[src/rtl/regfile_pkg.sv]
// Shared types and constants for the multi-port integer register file.
// Default geometry matches the RV32I architectural register set.
package regfile_pkg;

    typedef enum logic {
        INIT,
        READY
    } rf_state_e;

    localparam int DEF_XLEN  = 32;
    localparam int DEF_DEPTH = 32;

    // Address width for a given register count; never narrower than one bit.
    function automatic int addr_w(input int depth);
        return (depth > 1) ? $clog2(depth) : 1;
    endfunction

endpackage

[src/rtl/regfile_scoreboard.sv]
// Per-register busy scoreboard: issue sets, writeback clears, set beats clear.
// Lookup hides a busy bit whose producer is writing back in the same cycle.
module regfile_scoreboard
    import regfile_pkg::*;
#(
    parameter int DEPTH  = DEF_DEPTH,
    parameter int NUM_RD = 2,
    parameter int NUM_WR = 1,
    parameter int AW     = addr_w(DEPTH)
) (
    input  logic                          clk,
    input  logic                          rst,
    input  logic                          clr,
    input  logic                          set_en,
    input  logic [AW-1:0]                 set_addr,
    input  logic [NUM_WR-1:0]             clr_en,
    input  logic [NUM_WR-1:0][AW-1:0]     clr_addr,
    input  logic [NUM_RD-1:0]             rd_en,
    input  logic [NUM_RD-1:0][AW-1:0]     rd_addr,
    output logic [NUM_RD-1:0]             rd_busy
);

    logic [DEPTH-1:0]  busy_q;
    logic [DEPTH-1:0]  busy_next;
    logic [NUM_RD-1:0] wr_hit;
    logic [NUM_RD-1:0] set_hit;

    always_comb begin
        busy_next = busy_q;
        for (int w = 0; w < NUM_WR; w++) begin
            if (clr_en[w]) begin
                busy_next[clr_addr[w]] = 1'b0;
            end
        end
        if (set_en) begin
            busy_next[set_addr] = 1'b1;
        end
        busy_next[0] = 1'b0;
    end

    always_ff @(posedge clk or posedge rst) begin
        if (rst) begin
            busy_q <= '0;
        end else if (clr) begin
            busy_q <= '0;
        end else begin
            busy_q <= busy_next;
        end
    end

    // A same-cycle writeback retires the producer unless a new one issues now.
    always_comb begin
        wr_hit  = '0;
        set_hit = '0;
        rd_busy = '0;
        for (int p = 0; p < NUM_RD; p++) begin
            for (int w = 0; w < NUM_WR; w++) begin
                if (clr_en[w] && clr_addr[w] == rd_addr[p]) begin
                    wr_hit[p] = 1'b1;
                end
            end
            set_hit[p] = set_en && (set_addr == rd_addr[p]);
            rd_busy[p] = rd_en[p] && (rd_addr[p] != '0) && busy_q[rd_addr[p]]
                         && !(wr_hit[p] && !set_hit[p]);
        end
    end

endmodule

[src/rtl/regfile_mp.sv]
// Multi-port integer register file with same-cycle write bypass, a busy
// scoreboard and a hardware init sequencer that zeroes the array.
module regfile_mp
    import regfile_pkg::*;
#(
    parameter int XLEN   = DEF_XLEN,
    parameter int DEPTH  = DEF_DEPTH,
    parameter int NUM_RD = 2,
    parameter int NUM_WR = 1,
    parameter int AW     = addr_w(DEPTH)
) (
    input  logic                          clk,
    input  logic                          rst,
    input  logic                          clr,
    output logic                          ready,
    input  logic [NUM_RD-1:0]             rd_en,
    input  logic [NUM_RD-1:0][AW-1:0]     rd_addr,
    output logic [NUM_RD-1:0][XLEN-1:0]   rd_data,
    output logic [NUM_RD-1:0]             rd_busy,
    input  logic [NUM_WR-1:0]             wr_en,
    input  logic [NUM_WR-1:0][AW-1:0]     wr_addr,
    input  logic [NUM_WR-1:0][XLEN-1:0]   wr_data,
    input  logic                          iss_en,
    input  logic [AW-1:0]                 iss_addr
);

    rf_state_e         state;
    rf_state_e         next_state;
    logic [AW-1:0]     init_cnt;
    logic [AW-1:0]     next_cnt;
    logic [XLEN-1:0]   regs [DEPTH];
    logic [NUM_WR-1:0] wr_act;
    logic [NUM_RD-1:0] rd_act;
    logic              iss_act;

    always_ff @(posedge clk or posedge rst) begin
        if (rst) begin
            state    <= INIT;
            init_cnt <= AW'(1);
        end else begin
            state    <= next_state;
            init_cnt <= next_cnt;
        end
    end

    always_comb begin
        next_state = state;
        next_cnt   = init_cnt;
        if (clr) begin
            next_state = INIT;
            next_cnt   = AW'(1);
        end else begin
            case (state)
                INIT: begin
                    next_cnt = init_cnt + AW'(1);
                    if (init_cnt == AW'(DEPTH - 1)) begin
                        next_state = READY;
                    end
                end
                READY: next_state = READY;
                default: next_state = INIT;
            endcase
        end
    end

    assign ready = (state == READY);

    // Writes to x0 and everything during INIT or a clear cycle are dropped.
    always_comb begin
        wr_act = '0;
        for (int w = 0; w < NUM_WR; w++) begin
            wr_act[w] = ready && !clr && wr_en[w] && (wr_addr[w] != '0);
        end
    end

    assign iss_act = ready && !clr && iss_en && (iss_addr != '0);
    assign rd_act  = ready ? rd_en : '0;

    // Later write ports are assigned last, so the highest index wins a conflict.
    always_ff @(posedge clk) begin
        if (state == INIT) begin
            regs[init_cnt] <= '0;
        end else begin
            for (int w = 0; w < NUM_WR; w++) begin
                if (wr_act[w]) begin
                    regs[wr_addr[w]] <= wr_data[w];
                end
            end
        end
    end

    always_comb begin
        rd_data = '0;
        for (int p = 0; p < NUM_RD; p++) begin
            rd_data[p] = regs[rd_addr[p]];
            for (int w = 0; w < NUM_WR; w++) begin
                if (wr_act[w] && wr_addr[w] == rd_addr[p]) begin
                    rd_data[p] = wr_data[w];
                end
            end
            if (!rd_act[p] || rd_addr[p] == '0) begin
                rd_data[p] = '0;
            end
        end
    end

    regfile_scoreboard #(
        .DEPTH  (DEPTH),
        .NUM_RD (NUM_RD),
        .NUM_WR (NUM_WR),
        .AW     (AW)
    ) u_scoreboard (
        .clk      (clk),
        .rst      (rst),
        .clr      (clr),
        .set_en   (iss_act),
        .set_addr (iss_addr),
        .clr_en   (wr_act),
        .clr_addr (wr_addr),
        .rd_en    (rd_act),
        .rd_addr  (rd_addr),
        .rd_busy  (rd_busy)
    );

endmodule

[config.mk]
export PLATFORM = asap7
export DESIGN_NAME = regfile_mp
export DESIGN_NICKNAME = d
export VERILOG_FILES = /design/src/rtl/regfile_pkg.sv /design/src/rtl/regfile_scoreboard.sv /design/src/rtl/regfile_mp.sv
export SDC_FILE = /design/constraint.sdc
export NUM_CORES = 1
export LEC_CHECK = 0
export BUFFER_PORTS_ARGS = -buffer_cell BUFx2_ASAP7_75t_R
export CAP_MARGIN = 30
export CORE_MARGIN = 2
export CORE_UTILIZATION = 41
export CORNER = BC
export DETAILED_ROUTE_END_ITERATION = 8
export PLACE_DENSITY = 0.59
export SYNTH_ARGS = -nofsm -noshare
export SYNTH_HDL_FRONTEND = slang
export SYNTH_SLANG_ARGS = --single-unit
[constraint.sdc]
# times in ps, capacitances in fF
create_clock -name clk -period 520 [get_ports clk]
set_input_delay 78 -clock clk [delete_from_list [all_inputs] [get_ports clk]]
set_output_delay 78 -clock clk [all_outputs]
set_load 1 [all_outputs]
---- Word level (Yosys, flattened, before mapping) ----
Memory sizes are Yosys's and may differ from the RTL's.
Cells that the tools add are included.
operators by class
  equal/unequal tests ..................... 6
  $lt $le $gt $ge ......................... 6
  muxes and demuxes ....................... 30
  add/subtract/negate cells ............... 1
  reductions and logical operators ........ 35
  bitwise logic cells ..................... 4
operators with widths
  cell                                                                count
  two-way mux 32 bit                                                  8
  bitwise AND 32 bit                                                  1
  inverter 32 bit                                                     1
  bitwise OR 32 bit                                                   1
  OR reduction 32 bit                                                 1
  less-than comparator 5 x 6 -> 1 bit (second input constant)         4
  equality test 5 bit                                                 4
  nonzero test 5 bit                                                  4
  logical AND 1 bit                                                   19
  two-way mux 5 bit                                                   3
  two-way mux 1 bit                                                   13
  binary-select mux 1 bit (select 5 bit)                              2
  demux 1 bit (select 5 bit)                                          2
  greater-or-equal comparator 5 x 1 -> 1 bit (second input constant)  2
  zero test 5 bit                                                     2
  zero test 1 bit                                                     7
  adder 5 x 1 -> 5 bit (second input constant)                        1
  equality test 5 bit (second input constant)                         1
  logical OR 1 bit                                                    2
  two-way mux 2 bit                                                   1
  inequality test 2 bit (second input constant)                       1
  case mux 1 bit (2 select lines)                                     1
  inverter 1 bit                                                      1
storage, ports and cells
  memories ................................ 1
  output and inout port bits .............. 67
  word-level logic and storage cells ...... 86
  input bits .............................. 59
  register bits after elaboration ......... 38
  RAM bits ................................ 1024
memories
  name  words  width  read ports  clocked after Yosys merged registers in  wr ports  line              source
  regs  32     32     2           0                                        1         regfile_mp.sv:31  logic [XLEN-1:0] regs [DEPTH];

---- Longest topological paths before layout ----
  word-level depth ........................ 10
  mapped depth ............................ 12
  mapped depth without buffers ............ 6

---- Hierarchy ----
A second synthesis with hierarchy kept.
unflattened totals
  cells, all modules ...................... 7671
  area, all modules ....................... 904.616 µm²
modules (own cells, without submodules)
  module              area an instance (µm²)  times used  sequential area each (µm²)  cells each
  regfile_mp          864.434                 1           300.873                     7349
  regfile_scoreboard  40.182                  1           11.751                      322

---- Worst setup path before layout ----
No wires, ideal clock.
  path kind ............................... input to output
  start ................................... in rd_addr[0] (netlist bit)
  end ..................................... out rd_data[30] (netlist bit)
  arrival time ............................ 273.2 ps
  path buffers ............................ 4
  cell stages on the path ................. 9
  slack ................................... 168.8 ps
  required time ........................... 442.0 ps
  cells stage by stage .................... BUFx2 -> BUFx2 -> BUFx2 -> BUFx2 -> NAND2x1 -> OA211x2 -> OR4x1 -> OA22x2 -> AO32x1
RTL lines
  element             line              source
  start: declaration  regfile_mp.sv:17  input logic [NUM_RD-1:0][AW-1:0] rd_addr,
  end: declaration    regfile_mp.sv:18  output logic [NUM_RD-1:0][XLEN-1:0] rd_data,

==> impl_metrics.py <==
metrics = {
    "global_routing": {
        "grt_use_total_pct": 12.2,
        "grt_pass1_wl_um": 38800,
        "grt_pass1_vias": 57900,
        "grt_max_degree": 94,
        "overflow": 0,
    },
    "layout": {
        "layout_common_cells": "NAND2x1, OA21x2, DFFHQNx1, OA211x2, INVx1",
        "final_common_cell": "NAND2x1",
        "diodes": 0,
        "area_delta_synth_final_pct": 1.58,
        "utilization_pct": 42.1,
        "nets": 7172,
        "drive_above_1_share_pct": 39.4,
        "fin_cells": 7591,
    },
    "routing": {
        "wl_m2_um": 11100,
        "routed_via_density": 9.36,
        "drt_iter0_drc": 1726,
        "drtPass1Iterations": 7,
        "m3WireLength_um": 13000,
        "drt_wl_total_um": 27900,
        "num_vias": 71000,
        "topRoutingLayerUsed": "M6",
        "drc": 0,
        "wl_per_cell_um": 3.68,
        "wl_m4_um": 3520,
        "ant_nets": 0,
    },
    "logic_synthesis": {
        "yosys-top-cells-area": "DFFHQNx1, NAND2x1, OA211x2",
        "syn-cell-area_um2": 909,
        "netlist-cell-type-count": 42,
        "async_flop_share_pct": 3.49,
        "synth-main-ff-cell": "DFFHQNx1",
        "ys_ff_latch": 1061,
        "synth_fa_ha_area_share_pct": 0,
        "synth_top_area_share_pct": 32.9,
        "yosysTopAreaCell": "DFFHQNx1",
        "syn_inst": 7429,
        "synth_compound_area_share_pct": 29.7,
        "synth_xor_area_share_pct": 0.388,
        "ys.warnings.count": 1,
        "synth_comb_area_leader": "compound AO/OA/AOI/OAI gates",
        "avgSynthCellArea_um2": 0.122,
        "yosys.area_share.simple_pct": 25.9,
        "synth_seq_area_share_pct": 34.4,
    },
    "timing": {
        "finalHoldViolations": 0,
        "worst_pin_slew_ps": 293,
        "period_share_pct": 102,
        "rsz0062_at_grt": "false",
        "setup_viol": 10,
        "slew_viol_final": 0,
        "tns_ps": -58.0,
        "skew_ps": 11.2,
        "fin_crit_ps": 532,
        "fin_ws_ps": -12.2,
        "fmax_ghz": 1.88,
        "relSlewSlack_pct": 8.35,
    },
    "die": {
        "start_util_pct": 41.4,
        "core-area_mm2": 0.00219,
        "die_area_mm2": 0.00261,
        "dieWidth_um": 51.1,
        "fp-row-count": 173,
        "die_h_um": 51.1,
        "io_pins": 126,
    },
    "clock_network": {
        "tritoncts": "built",
        "post_cts_resized": 0,
        "clk_pin_slew_worst_paths_ps": 14,
        "cts.htree.levels": 2,
        "cts_sinks": 1061,
        "cts_buffers": 56,
        "clock-root-buffer": "BUFx16f",
        "clkLatencyLatePin_ps": 81,
        "cts_buffer_depth": 3,
        "ctsHoldBuffers": 0,
        "cts_setup_buffers": 0,
    },
    "setup_path": {
        "crit_path_start_kind": "input port",
        "crit_cells": 8,
        "reg2reg_to": "regs[15][11]",
        "worstPathRequired_ps": 442,
        "cp_max_fo": 69,
        "timing.rr.start": "ready",
        "r2r_slack_ps": 116,
        "crit_buf_inv": 4,
        "endpoint": "rd_data[49]",
        "critPathLaunch": "rd_addr[5]",
        "path_delay_family": "buffers and inverters",
        "crit_path_end_kind": "output port",
        "critPathSlowestCell": "INVx3",
        "max_stage_delay_ps": 81,
        "worst_ep_arrival_time_ps": 454,
        "path_cells": "BUFx8 -> INVx3 -> BUFx3 -> NAND2x1 -> AO33x2 -> OA33x2 -> AO221x1 -> BUFx2",
        "worst-r2r-cell-count": 8,
        "path_class": "input port to output port",
    },
    "run_status": {
        "status": "finished, violations left",
        "violations": "negative setup slack",
    },
    "power_and_ir_drop": {
        "pwr-share-seq_pct": 46.4,
        "powerDensity_mw_per_mm2": 10200,
        "p_int_uw": 6860,
        "irDropWorstVdd_mv": 6.15,
        "power.leakage_uw": 0.631,
        "p_sw_share_pct": 27.5,
        "p_sw_uw": 2600,
        "combPwrFrac_pct": 23.0,
        "clkPwrFrac_pct": 30.6,
    },
    "place": {
        "place_hpwl_um": 17000,
        "gp_congestion": 0.589,
        "dp_cells": 7488,
        "port_buffers": 125,
    },
    "worst_hold_path": {
        "min_path_type": "input port to asynchronous set/reset pin",
    },
    "job": {
        "maxCapViolations": 0,
    },
}
==> per-stage QoR <==
stage | instance area (um2) | worst slack, ps | power (uW) | hold WS (ps)
3_3_place_gp | 891 | 53.5 | 6620 | 41.1
2_1_floorplan | 910 | 169 | 6400 | 40.0
5_1_grt | 923 | 5.52 | 9650 | 20.0
6_report | 923 | -12.2 | 9450 | 20.9
3_5_place_dp | 891 | 55.6 | 6630 | 41.1
4_1_cts | 923 | 8.89 | 9430 | 9.91
==> cell usage after synthesis, types with 26 or more instances <==
library cell     n
AOI211x1        34
BUFx6f          48
NAND2x1       1892
DFFASRHQNx1     37
AO21x1         212
INVx1          491
AO221x1         35
BUFx2          575
BUFx3           96
OA211x2        947
BUFx12f         26
AO21x2          60
AO33x2          31
OA21x2        1060
AND3x1          55
OR2x2           69
DFFHQNx1      1024
AOI21x1         33
NOR2x1         203
AND2x2         101
OR4x1          214
OA33x2          32
AND5x1          39
OR3x1           41
==> registers in the layout, indices dropped and copies added (netlist names) <==
| name | cells |
|---|---|
| init_cnt | 5 |
| regs | 1024 |
| ready | 1 |
| u_scoreboard.busy_q | 31 |
==> routing by layer <==
layer | vias up | track usage [%]
M2 | 40700 | 30.6
M3 | 5224 | 24.1
M5 | 5 | 1.26
M1 | 24800 | -
M4 | 323 | 3.36
M7 | - | 0
M6 | 0 | 0
==> final cells by class <==
type	instances	area, um2
clock inverters	16	2.23
tie cells	37	1.62
multi-input cells	5115	509
fillers	10700	1270
well taps	433	12.6
clock buffers	87	29.6
flip-flops and latches	1061	313
inverters	491	21.6
repair buffers	351	33.5
==> logic make-up (layout without fill, tap and decap cells) <==
kind of cell	after synthesis	in the layout
and+or+nand+nor	2635	2635
AOI/OAI and AO/OA	2458	2458
buffers and inverters	1252	945
DFF	1061	1061
xor gates and xnor gates	22	22
other	1	37
==> tightest hold or removal path, delay by kind of cell <==
family,cells,cell delay (ps)
buf+inv,3,53
==> power groups by stage <==
stage	Clock [uW]	Combinational, uW	Sequential [uW]
final	2890	2180	4390
after global routing	2990	2250	4410
after CTS	2900	2140	4390
after detailed placement	0	2130	4490
after global placement	0	2120	4490
after floorplan	0	1950	4450
==> worst min path at each step <==
stage | from | to | slack, ps | cells past startpoint
finish | rst | u_scoreboard.busy_q[30] | 21 | 3
global route | iss_addr[4] | u_scoreboard.busy_q[15] | 20 | 3
CTS | iss_addr[4] | u_scoreboard.busy_q[15] | 10 | 3
detailed placement | regs[0][28] | regs[0][28] | 41 | 1
global placement | regs[0][28] | regs[0][28] | 41 | 1
floorplan | regs[0][10] | regs[0][10] | 40 | 1
(Power assumes the default switching activity.)
